`config.mk`:
```
export PLATFORM = ihp-sg13g2
export DESIGN_NAME = axis_word_packer
export DESIGN_NICKNAME = d
export VERILOG_FILES = /design/src/rtl/axis_word_packer.sv
export SDC_FILE = /design/constraint.sdc
export NUM_CORES = 1
export LEC_CHECK = 0
export ABC_AREA = 1
export BUFFER_PORTS_ARGS = -buffer_cell sg13g2_buf_2
export CAP_MARGIN = 20
export CORE_MARGIN = 24
export CORE_UTILIZATION = 50
export CTS_CLUSTER_DIAMETER = 60
export DETAILED_ROUTE_END_ITERATION = 8
export GPL_TIMING_DRIVEN = 1
export PLACE_DENSITY = 0.73
export SETUP_SLACK_MARGIN = 0.1
export SLEW_MARGIN = 10
export SYNTH_ARGS = -nofsm -noshare
export SYNTH_HDL_FRONTEND = slang
export SYNTH_SLANG_ARGS = --single-unit
export TNS_END_PERCENT = 10
```
`constraint.sdc`:
```
create_clock -name i_aclk -period 1.9 [get_ports i_aclk]
set_input_delay 0.285 -clock i_aclk [delete_from_list [all_inputs] [get_ports i_aclk]]
set_output_delay 0.285 -clock i_aclk [all_outputs]
set_load 0.01 [all_outputs]
```
`src/rtl/axis_word_packer.sv`:
```
// axis_word_packer: gathers PACK consecutive WORD_WIDTH stream words into one
// wide AXI4-Stream beat. The frame length comes from a programmed word count,
// which drives TLAST/TKEEP on the final (possibly partial) beat.
module axis_word_packer #(
  parameter int WORD_WIDTH  = 8,
  parameter int PACK        = 4,
  parameter int COUNT_WIDTH = 32
) (
  input  logic                       i_aclk,
  input  logic                       i_aresetn,
  input  logic                       i_load_param,
  input  logic [COUNT_WIDTH-1:0]     i_total_words,
  input  logic                       i_s_tvalid,
  output logic                       o_s_tready,
  input  logic [WORD_WIDTH-1:0]      i_s_tdata,
  output logic                       o_m_tvalid,
  input  logic                       i_m_tready,
  output logic [WORD_WIDTH*PACK-1:0] o_m_tdata,
  output logic [PACK-1:0]            o_m_tkeep,
  output logic                       o_m_tlast,
  output logic                       o_busy,
  output logic                       o_done
);

  localparam int                     LANE_W    = $clog2(PACK);
  localparam int                     BEAT_W    = WORD_WIDTH * PACK;
  localparam logic [LANE_W-1:0]      LAST_LANE = LANE_W'(PACK - 1);
  localparam logic [LANE_W-1:0]      LANE_ONE  = LANE_W'(1);
  localparam logic [COUNT_WIDTH-1:0] CNT_ONE   = COUNT_WIDTH'(1);
  localparam logic [PACK-1:0]        ALL_ONES  = {PACK{1'b1}};

  typedef enum logic [1:0] {
    ST_IDLE  = 2'd0,
    ST_RUN   = 2'd1,
    ST_DRAIN = 2'd2
  } state_t;

  state_t                   state_q, state_d;
  logic [COUNT_WIDTH-1:0]   remaining_q, remaining_d;
  logic [LANE_W-1:0]        lane_q, lane_d;
  logic [BEAT_W-1:0]        acc_q, acc_d;
  logic                     m_tvalid_q, m_tvalid_d;
  logic [BEAT_W-1:0]        m_tdata_q, m_tdata_d;
  logic [PACK-1:0]          m_tkeep_q, m_tkeep_d;
  logic                     m_tlast_q, m_tlast_d;
  logic                     done_q, done_d;

  logic                     final_word;
  logic                     completing;
  logic                     s_tready;
  logic                     s_accept;
  logic                     m_handshake;
  logic [BEAT_W-1:0]        acc_wr;
  logic [BEAT_W-1:0]        beat_data;
  logic [PACK-1:0]          beat_keep;

  // The current word closes a beat either when it fills the top lane or when
  // it is the last word of the frame.
  assign final_word  = (remaining_q == CNT_ONE);
  assign completing  = (lane_q == LAST_LANE) || final_word;
  // A completing word needs the output register free (or draining this cycle).
  assign s_tready    = (state_q == ST_RUN) && (!completing || !m_tvalid_q || i_m_tready);
  assign s_accept    = s_tready && i_s_tvalid;
  assign m_handshake = m_tvalid_q && i_m_tready;

  // Lanes 0..lane_q are occupied once the current word is included.
  assign beat_keep = ~(ALL_ONES << (32'(lane_q) + 32'd1));

  // Per-lane steering: the current word lands in lane_q; lanes past it are zero.
  for (genvar gi = 0; gi < PACK; gi++) begin : g_lane
    localparam logic [LANE_W-1:0] LANE_IDX = LANE_W'(gi);
    assign acc_wr[gi*WORD_WIDTH +: WORD_WIDTH] =
      (LANE_IDX == lane_q) ? i_s_tdata : acc_q[gi*WORD_WIDTH +: WORD_WIDTH];
    assign beat_data[gi*WORD_WIDTH +: WORD_WIDTH] =
      (LANE_IDX == lane_q) ? i_s_tdata :
      (beat_keep[gi] ? acc_q[gi*WORD_WIDTH +: WORD_WIDTH] : {WORD_WIDTH{1'b0}});
  end

  // Next-state for frame control, accumulator and the output beat register.
  always_comb begin
    state_d     = state_q;
    remaining_d = remaining_q;
    lane_d      = lane_q;
    acc_d       = acc_q;
    m_tvalid_d  = m_tvalid_q;
    m_tdata_d   = m_tdata_q;
    m_tkeep_d   = m_tkeep_q;
    m_tlast_d   = m_tlast_q;
    done_d      = 1'b0;

    // A taken beat frees the register unless a new beat loads below.
    if (m_handshake) begin
      m_tvalid_d = 1'b0;
    end

    case (state_q)
      ST_IDLE: begin
        if (i_load_param) begin
          if (i_total_words != '0) begin
            state_d     = ST_RUN;
            remaining_d = i_total_words;
            lane_d      = '0;
            acc_d       = '0;
          end else begin
            done_d = 1'b1;
          end
        end
      end
      ST_RUN: begin
        if (s_accept) begin
          remaining_d = remaining_q - CNT_ONE;
          if (completing) begin
            lane_d     = '0;
            acc_d      = '0;
            m_tvalid_d = 1'b1;
            m_tdata_d  = beat_data;
            m_tkeep_d  = beat_keep;
            m_tlast_d  = final_word;
            if (final_word) begin
              state_d = ST_DRAIN;
            end
          end else begin
            lane_d = lane_q + LANE_ONE;
            acc_d  = acc_wr;
          end
        end
      end
      ST_DRAIN: begin
        if (m_handshake && m_tlast_q) begin
          state_d = ST_IDLE;
          done_d  = 1'b1;
        end
      end
      default: begin
        state_d = ST_IDLE;
      end
    endcase
  end

  // State and output registers; reset discards any partial or pending beat.
  always_ff @(posedge i_aclk or negedge i_aresetn) begin
    if (!i_aresetn) begin
      state_q     <= ST_IDLE;
      remaining_q <= '0;
      lane_q      <= '0;
      acc_q       <= '0;
      m_tvalid_q  <= 1'b0;
      m_tdata_q   <= '0;
      m_tkeep_q   <= '0;
      m_tlast_q   <= 1'b0;
      done_q      <= 1'b0;
    end else begin
      state_q     <= state_d;
      remaining_q <= remaining_d;
      lane_q      <= lane_d;
      acc_q       <= acc_d;
      m_tvalid_q  <= m_tvalid_d;
      m_tdata_q   <= m_tdata_d;
      m_tkeep_q   <= m_tkeep_d;
      m_tlast_q   <= m_tlast_d;
      done_q      <= done_d;
    end
  end

  assign o_s_tready = s_tready;
  assign o_m_tvalid = m_tvalid_q;
  assign o_m_tdata  = m_tdata_q;
  assign o_m_tkeep  = m_tkeep_q;
  assign o_m_tlast  = m_tlast_q;
  assign o_busy     = (state_q != ST_IDLE);
  assign o_done     = done_q;

endmodule
```
==> results of run 1 <==
-- Yosys cell counts (all sizes together) --
cell type / number / area (um^2)
a22oi: 31 / 336
nor4: 6 / 65.3
nor2b: 3 / 27.2
buf: 31 / 405
o21ai: 71 / 644
inv: 82 / 464
dfrbpq: 99 / 4850
nand2b: 6 / 54.4
nand2: 183 / 1340
a21oi: 39 / 359
a21o: 1 / 12.7
nand4: 3 / 32.7
and2: 2 / 18.1
nor3: 6 / 61.7
xnor2: 1 / 14.5
nor2: 80 / 602
nand3: 35 / 318
nand3b: 1 / 12.7
-- power groups by stage --
stage	registers (W)	clock network [W]	logic, W
4_1_cts	0.00446	0.00193	0.00261
5_1_grt	0.00453	0.00201	0.00295
3_3_place_gp	0.00444	0	0.00251
6_report	0.00445	0.00191	0.00260
3_5_place_dp	0.00448	0	0.00258
2_1_floorplan	0.00446	0	0.00177
-- cell families after synthesis --
group                     after synthesis  synth area share
AOI/OAI and AO/OA                     142             0.141
xor gates and xnor gates                1           0.00151
buffers and inverters                 113            0.0903
DFF                                    99             0.504
and+or+nand+nor                       325             0.263
-- per-layer routing --
layer   vias up  routed length, um
Metal5        -                 14
Metal3      117               9120
Metal2     2190              10400
Metal1     2564                  -
Metal4        3                700
-- cell type report --
class | count | area share
timing repair buffer | 148 | 0.110
multi-input combinational | 468 | 0.346
clock buffer | 17 | 0.0664
inverter | 82 | 0.0411
clock inverter | 13 | 0.00627
sequential | 99 | 0.430
-- registers in the layout (all words and copies together) (netlist names) --
signal and cells:
remaining_q 32, lane_q 2, state_q 2, o_m_tkeep 4
o_m_tvalid 1, o_m_tdata 32, o_m_tlast 1, acc_q 24
o_done 1
-- what timing repair did --
action                     4_1_cts  5_1_grt
gates resized for setup          0        2
setup endpoints to repair        0       27
hold buffers                     0        0
-- per-stage QoR --
step | total power [W] | hold slack (ns)
2_1_floorplan | 0.00623 | 0.266
3_3_place_gp | 0.00695 | 0.275
3_5_place_dp | 0.00706 | 0.281
4_1_cts | 0.00900 | 0.186
5_1_grt | 0.00948 | 0.205
6_report | 0.00896 | 0.207
-- worst paths after layout --
path	start	to	slack, ns	cells after the start
setup / recovery	remaining_q[12]	o_m_tkeep[2]	0.23	15
hold / removal	i_load_param	o_done	0.21	3
setup reg to reg	remaining_q[12]	o_m_tkeep[2]	0.23	15
hold reg to reg	acc_q[22]	acc_q[22]	0.29	2
max in group asynchronous	i_aresetn	remaining_q[30]	1.10	4
min in group asynchronous	i_aresetn	o_m_tdata[7]	0.24	1
-- worst max-delay path, cell delays in order, from the launching register on --
cell and delay [ns]:
dfrbpq_1 0.19, inv_2 0.05, nand2_1 0.11, nor2_1 0.11
nand2_2 0.09, nor2_2 0.09, nand2_1 0.10, nand2_2 0.06
a21oi_1 0.13, nand2_2 0.06, nor2_1 0.05, buf_2 0.13
inv_2 0.08, buf_1 0.16, nand2_1 0.08, o21ai_1 0.05
==> results.toml, run 1 <==
[sta]
period_share = 0.877
hold_viol = 0
setup_slack_ns = 0.233
maxSlewHeadroom = 0.856
max_freq_mhz = 600
skew_ns = 0.0116
tns_ns = 0
drv_slew = 0
setup_viol = 0
tightest_slew_ns = 0.361
rsz0062_at_grt = "yes"
drv_fanout = 1
fin_crit_ns = 1.67

[synthesis]
syn_nets = 725
synth.avg_cell_area_um2 = 14.1
yosys_register_bits = 99
ys_types = 27
ys_seq_area_frac = 0.504
synthCells = 680
yosys_warnings = 1
synth_area_um2 = 9620

[job]
drv_cap = 0

[routing]
dr.pass1.iters = 4
remaining_drc_errors = 0
dr_total_vias = 4874
antenna_left = 0
post_drt_wl_per_cell_um = 24.5
wirelength_um = 20200
drt_iter0_drc = 314
routed_via_density = 5.89

[floorplanning]
io-pin-count = 86
core_area_um2 = 18900
die_area_um2 = 34900
initial_core_util = 0.510
die_h_um = 187
fp.dieW_um = 187
row_count = 36
n_tap_cell = 0

[final_layout]
layout_commonest_cell = "nand2_1"
fin_cells = 827
nets = 861
seq_area_um2 = 4850
final_area_um2 = 11300
fill_cells = 1024
multi_input_area_um2 = 3910
most-common-layout-cells = "179 x nand2_1, 99 x dfrbpq_1, 90 x buf_2"
drive_gt1_frac = 0.154
post-route-util = 0.598
antenna_cells = 0
areaGrowthSynthToFinish_pct = 17.3

[clock_network]
clkSinkCount = 99
cts_tree = "done"
htree_levels = 4
cts_buffers = 17
cts-root-buf = "buf_8"
cts_setup_buffers = 0
clockBufferDepth = 2
clk_latency_ns = 0.30
clk_pin_slew_ns = 0.03

[grt]
grtUsagemetal3 = 0.127
metal2_usage = 0.200
grt_busiest_layer = "Metal2"
grt_use_metal4 = 0
grt.total_usage = 0.0796
first_global_vias = 5018
grt_max_degree = 17
grt_pass1_wl_um = 31700
gr-total-overflow = 0
antenna_found_initial = 0

[run_status]
outcome = "finished with violations"
failed_checks = "max-fanout violations"

[power_and_ir_drop]
p_clk_frac = 0.213
power.density_nw_per_um2 = 794
internal-power_w = 0.00635
p_switching_w = 0.00261
vdd_drop_max_v = 0.0103
power.share.sequential = 0.497
switching_share = 0.291
p_comb_frac = 0.291
leakage_nw = 536

[placement]
io_buffers = 85
gp_congestion = 0.495
placed_area_um2 = 10500
dp.cells = 797
post-dp-hpwl_um = 16300
post-place-ws_ns = 0.197

[min_path]
hold_class = "primary input to register"

[worst_setup_path]
arrival_ns = 1.82
critPathLaunchType = "register"
crit_path_max_fanout = 7
required_ns = 2.06
end_kind = "register"
crit_type = "register to register"
No activity file was read; power rests on OpenSTA's default activity.
==> run 2: changes to the inputs <==
--- a/config.mk
+++ b/config.mk
@@ -13,6 +13,7 @@
 export CTS_CLUSTER_DIAMETER = 60
 export DETAILED_ROUTE_END_ITERATION = 8
 export GPL_TIMING_DRIVEN = 1
+export MAX_ROUTING_LAYER = Metal4
 export PLACE_DENSITY = 0.73
 export SETUP_SLACK_MARGIN = 0.1
 export SLEW_MARGIN = 10
==> run 2 against run 1 <==
Against the previous run: the flow still finishes with violations (max-fanout violations); cell area unchanged; via count increased by 0.49%; cell count unchanged; first-iteration DRC count increased by 13%; clock power about the same; setup slack improved by 0.0030 ns; power about the same; hold slack got worse by 0.0016 ns; count of clock-buffer cells in the layout unchanged; global-route usage increased by 3.1 points; flip-flop and latch count unchanged; utilization unchanged; largest power group unchanged; highest routed layer is now Metal4.
==> results.toml, run 2 (synthesis gave the netlist of run 1 again) <==
[worst_setup_path]
end_kind = "register"
crit_path_max_fanout = 7
required_ns = 2.06
critPathLaunchType = "register"
r2r_cells = 15
reg2reg_to = "o_m_tkeep[2]"
crit_type = "register to register"
rrSetupSlack_ns = 0.24
arrival_ns = 1.82
r2r-start = "remaining_q[12]"

[power_and_ir_drop]
vdd_drop_max_v = 0.0102
leakage_nw = 536
power.density_nw_per_um2 = 794

[sta]
tns_ns = 0
rsz0062_at_grt = "yes"
hold_slack_ns = 0.205
skew_ns = 0.0134
max_freq_mhz = 601
maxSlewHeadroom = 0.868
drv_fanout = 1
drv_slew = 0
fin_crit_ns = 1.66
setup_viol = 0
hold_viol = 0
period_share = 0.876
tightest_slew_ns = 0.330
setup_slack_ns = 0.236

[min_path]
min_from = "i_load_param"
hold_class = "primary input to register"
whs_endpoint = "o_done"
worstHoldPathCells = 3

[routing]
dr_total_vias = 4898
dr.pass1.iters = 5
antenna_left = 0
post_drt_wl_per_cell_um = 24.4
wirelength_um = 20200
routed_via_density = 5.92
remaining_drc_errors = 0
drt_iter0_drc = 354

[floorplanning]
io-pin-count = 86
row_count = 36
fp.dieW_um = 187
initial_core_util = 0.510
core_area_um2 = 18900
n_tap_cell = 0
die_area_um2 = 34900
die_h_um = 187

[placement]
gp_congestion = 0.609
io_buffers = 85
post-place-ws_ns = 0.197
post-dp-hpwl_um = 16300

[grt]
grt.total_usage = 0.110
antenna_found_initial = 0
first_global_vias = 5036
grt_max_degree = 17
gr-total-overflow = 0
grt_pass1_wl_um = 31800

[clock_network]
cts_tree = "done"
htree_levels = 4
clockBufferDepth = 2
cts_buffers = 17
clk_latency_ns = 0.30
clk_pin_slew_ns = 0.03
cts-root-buf = "buf_8"
clkSinkCount = 99
cts_setup_buffers = 0

[final_layout]
most-common-layout-cells = "179 x nand2_1, 99 x dfrbpq_1, 90 x buf_2"
fill_cells = 1024
antenna_cells = 0
drive_gt1_frac = 0.154
post-route-util = 0.598
layout_commonest_cell = "nand2_1"
areaGrowthSynthToFinish_pct = 17.3
nets = 861

[run_status]
outcome = "finished with violations"
failed_checks = "max-fanout violations"

[job]
drv_cap = 0
[run 2: per-layer routing]
metal / share of wire / wire (um) / GRT usage / up-vias
Metal4: 0.031 / 621 / 0 / 0
Metal5: 0 / 0 / - / -
Metal3: 0.46 / 9210 / 0.127 / 110
Metal1: - / - / - / 2563
Metal2: 0.51 / 10400 / 0.199 / 2225
[run 2: critical path: stages, from the launching register on]
cell and delay [ns]:
dfrbpq_1 0.19, inv_2 0.05, nand2_1 0.11, nor2_1 0.11
nand2_2 0.09, nor2_2 0.09, nand2_1 0.10, nand2_2 0.06
a21oi_1 0.14, nand2_2 0.06, nor2_1 0.05, buf_2 0.13
inv_2 0.08, buf_1 0.16, nand2_1 0.07, o21ai_1 0.05
[run 2: report_power, final]
group,total [W],switching [W],internal [W]
Clock,0.00191,0.000629,0.00128
Combinational,0.00260,0.00164,0.000968
Sequential,0.00445,0.000345,0.00411
[run 2: layout make-up]
type	instances	area, um^2	area share
sequential	99	4850	0.430
multi-input combinational	468	3910	0.346
timing repair buffer	148	1240	0.110
clock buffer	17	749	0.0664
inverter	82	464	0.0411
clock inverter	13	70.8	0.00627
[run 2: how the worst max path moves through the flow]
stage / start / to / slack, ns
6_report: remaining_q[12] / o_m_tkeep[2] / 0.24
5_1_grt: remaining_q[13] / o_m_tkeep[2] / 0.05
4_1_cts: remaining_q[12] / o_m_tdata[24] / 0.21
3_5_place_dp: i_total_words[14] / remaining_q[5] / 0.20
3_3_place_gp: i_total_words[14] / remaining_q[30] / 0.20
2_1_floorplan: remaining_q[12] / o_m_tdata[10] / 0.58
[run 2: repair_timing]
item,4_1_cts,5_1_grt
setup endpoints to repair,0,27
hold endpoints to repair,0,0
hold buffers,0,0
resized for setup,0,2
[run 2: through the flow]
step           power, W  instance area, um^2  instances
6_report        0.00897                11300        827
5_1_grt         0.00948                11300        827
4_1_cts         0.00900                11300        827
3_5_place_dp    0.00706                10500        797
3_3_place_gp    0.00695                10500        797
2_1_floorplan   0.00623                 9620        680
==> run 3: changes to the inputs <==
--- a/config.mk
+++ b/config.mk
@@ -13,8 +13,7 @@
 export CTS_CLUSTER_DIAMETER = 60
 export DETAILED_ROUTE_END_ITERATION = 8
 export GPL_TIMING_DRIVEN = 1
-export MAX_ROUTING_LAYER = Metal4
-export PLACE_DENSITY = 0.73
+export PLACE_DENSITY = 0.72
 export SETUP_SLACK_MARGIN = 0.1
 export SLEW_MARGIN = 10
 export SYNTH_ARGS = -nofsm -noshare
==> run 3 against run 2 <==
Against the previous run: the flow still finishes with violations (max-fanout violations); clock skew decreased by 0.0045 ns; cell area decreased by 0.26%; largest cell class unchanged; power decreased by 0.48%; non-clock buffer count decreased by 3; first-iteration DRC count decreased by 26%; utilization decreased by 0.15 points; via count decreased by 0.80%.
==> results.toml, run 3 (synthesis gave the netlist of run 1 again) <==
[placement]
io_buffers = 85
dp.cells = 794
gp_congestion = 0.506
post-dp-hpwl_um = 16200
post-place-ws_ns = 0.129

[clock_network]
clockBufferDepth = 2
htree_levels = 4
cts_setup_buffers = 0
clk_pin_slew_ns = 0.03
clkSinkCount = 99
clk_latency_ns = 0.30
cts-root-buf = "buf_8"
cts_hold_buf = 0
cts_buffers = 17
cts_tree = "done"

[floorplanning]
io-pin-count = 86
die_h_um = 187
die_area_um2 = 34900
initial_core_util = 0.510
core_area_um2 = 18900
n_tap_cell = 0
row_count = 36
fp.dieW_um = 187

[power_and_ir_drop]
p_switching_w = 0.00258
internal-power_w = 0.00635
leakage_nw = 532
power.density_nw_per_um2 = 792
p_comb_frac = 0.287
power_w = 0.00892
vdd_drop_max_v = 0.0191
power.share.sequential = 0.499
p_clk_frac = 0.214
switching_share = 0.289

[worst_setup_path]
r2r_cells = 15
arrival_ns = 1.35
cpPeakStageDelay_ns = 0.19
critPathLaunchType = "register"
crit_path_max_fanout = 4
reg2reg_to = "acc_q[13]"
crit_chain = "inv_2 > nand2_1 > nor2_1 > nand2_2 > nor2_2 > nand2_1 > nand2_2 > a21oi_1 > buf_2"
r2r-start = "remaining_q[12]"
required_ns = 1.62
crit_type = "register to output pin"
cpMaxStageDelayCell = "dfrbpq_1"
end_kind = "output pin"
rrSetupSlack_ns = 0.27

[routing]
post_drt_wl_per_cell_um = 24.1
drt_iter0_drc = 263
antenna_left = 0
routed_via_density = 5.90
dr_total_vias = 4859
remaining_drc_errors = 0
wirelength_um = 19900
dr.pass1.iters = 4

[grt]
gr-total-overflow = 0
grt_max_degree = 17
grt_pass1_wl_um = 31200
antenna_found_initial = 0
grt.total_usage = 0.0782
first_global_vias = 4939

[sta]
skew_ns = 0.00889
period_share = 0.862
drv_slew = 0
max_freq_mhz = 611
drv_fanout = 1
maxSlewHeadroom = 0.853
tightest_slew_ns = 0.369
tns_ns = 0
setup_viol = 0
fin_crit_ns = 1.64
hold_viol = 0
setup_slack_ns = 0.263
rsz0062_at_grt = "yes"

[final_layout]
layout_commonest_cell = "nand2_1"
seq_area_um2 = 4850
most-common-layout-cells = "179 x nand2_1, 99 x dfrbpq_1, 90 x buf_2"
nets = 858
multi_input_area_um2 = 3910
drive_gt1_frac = 0.153
areaGrowthSynthToFinish_pct = 17.0
fin_cells = 824
fill_cells = 1059
antenna_cells = 0

[run_status]
outcome = "finished with violations"
failed_checks = "max-fanout violations"

[min_path]
worstHoldPathCells = 3
hold_class = "primary input to register"
min_from = "i_load_param"
whs_endpoint = "o_done"

[job]
drv_cap = 0
==> run 3: stage by stage <==
stage | utilization | hold slack, ns | area [um^2]
after floorplan | - | 0.266 | 9620
after global placement | 0.553 | 0.276 | 10400
after detailed placement | 0.553 | 0.280 | 10400
after CTS | 0.596 | 0.199 | 11300
after global routing | 0.597 | 0.200 | 11300
final | 0.597 | 0.215 | 11300
==> run 3: worst max-delay path by stage <==
| stage | startpoint | slack (ns) | cells past startpoint | endpoint |
|---|---|---|---|---|
| 2_1_floorplan | remaining_q[12] | 0.58 | 15 | o_m_tdata[10] |
| 3_3_place_gp | i_total_words[22] | 0.20 | 9 | remaining_q[15] |
| 3_5_place_dp | i_total_words[22] | 0.13 | 9 | remaining_q[13] |
| 4_1_cts | remaining_q[21] | 0.16 | 13 | remaining_q[13] |
| 5_1_grt | remaining_q[20] | 0.09 | 13 | o_m_tdata[3] |
| 6_report | remaining_q[12] | 0.26 | 9 | o_s_tready |
==> run 3: power by group through the flow <==
stage	registers [W]	clock network [W]	logic, W
finish	0.00445	0.00191	0.00256
detailed placement	0.00447	0	0.00256
CTS	0.00446	0.00193	0.00258
global placement	0.00445	0	0.00249
floorplan	0.00446	0	0.00177
global route	0.00453	0.00201	0.00292
==> run 3: final cells by class <==
cell class | instances | share of cell area
inverters | 82 | 0.0413
flip-flops and latches | 99 | 0.431
clock buffers | 17 | 0.0665
clock inverters | 13 | 0.00628
multi-input cells | 468 | 0.347
repair buffers | 145 | 0.108
==> run 3: critical path: cells and delay by family (launching register included) <==
family / cells / cell delay, ns
AOI/OAI and AO/OA: 1 / 0.12
buffers and inverters: 2 / 0.18
and+or+nand+nor: 6 / 0.57
DFF: 1 / 0.19
==> run 3: timing repair <==
item                       4_1_cts  5_1_grt
gates resized for setup          0        2
setup endpoints to repair        0       27
hold endpoints to repair         0        0
==> run 3: metal layers <==
layer / share of wire / track usage / routed length (um)
Metal4: 0.029 / 0.00105 / 570
Metal5: 0 / 0 / 0
Metal2: 0.51 / 0.190 / 10100
Metal3: 0.46 / 0.129 / 9210
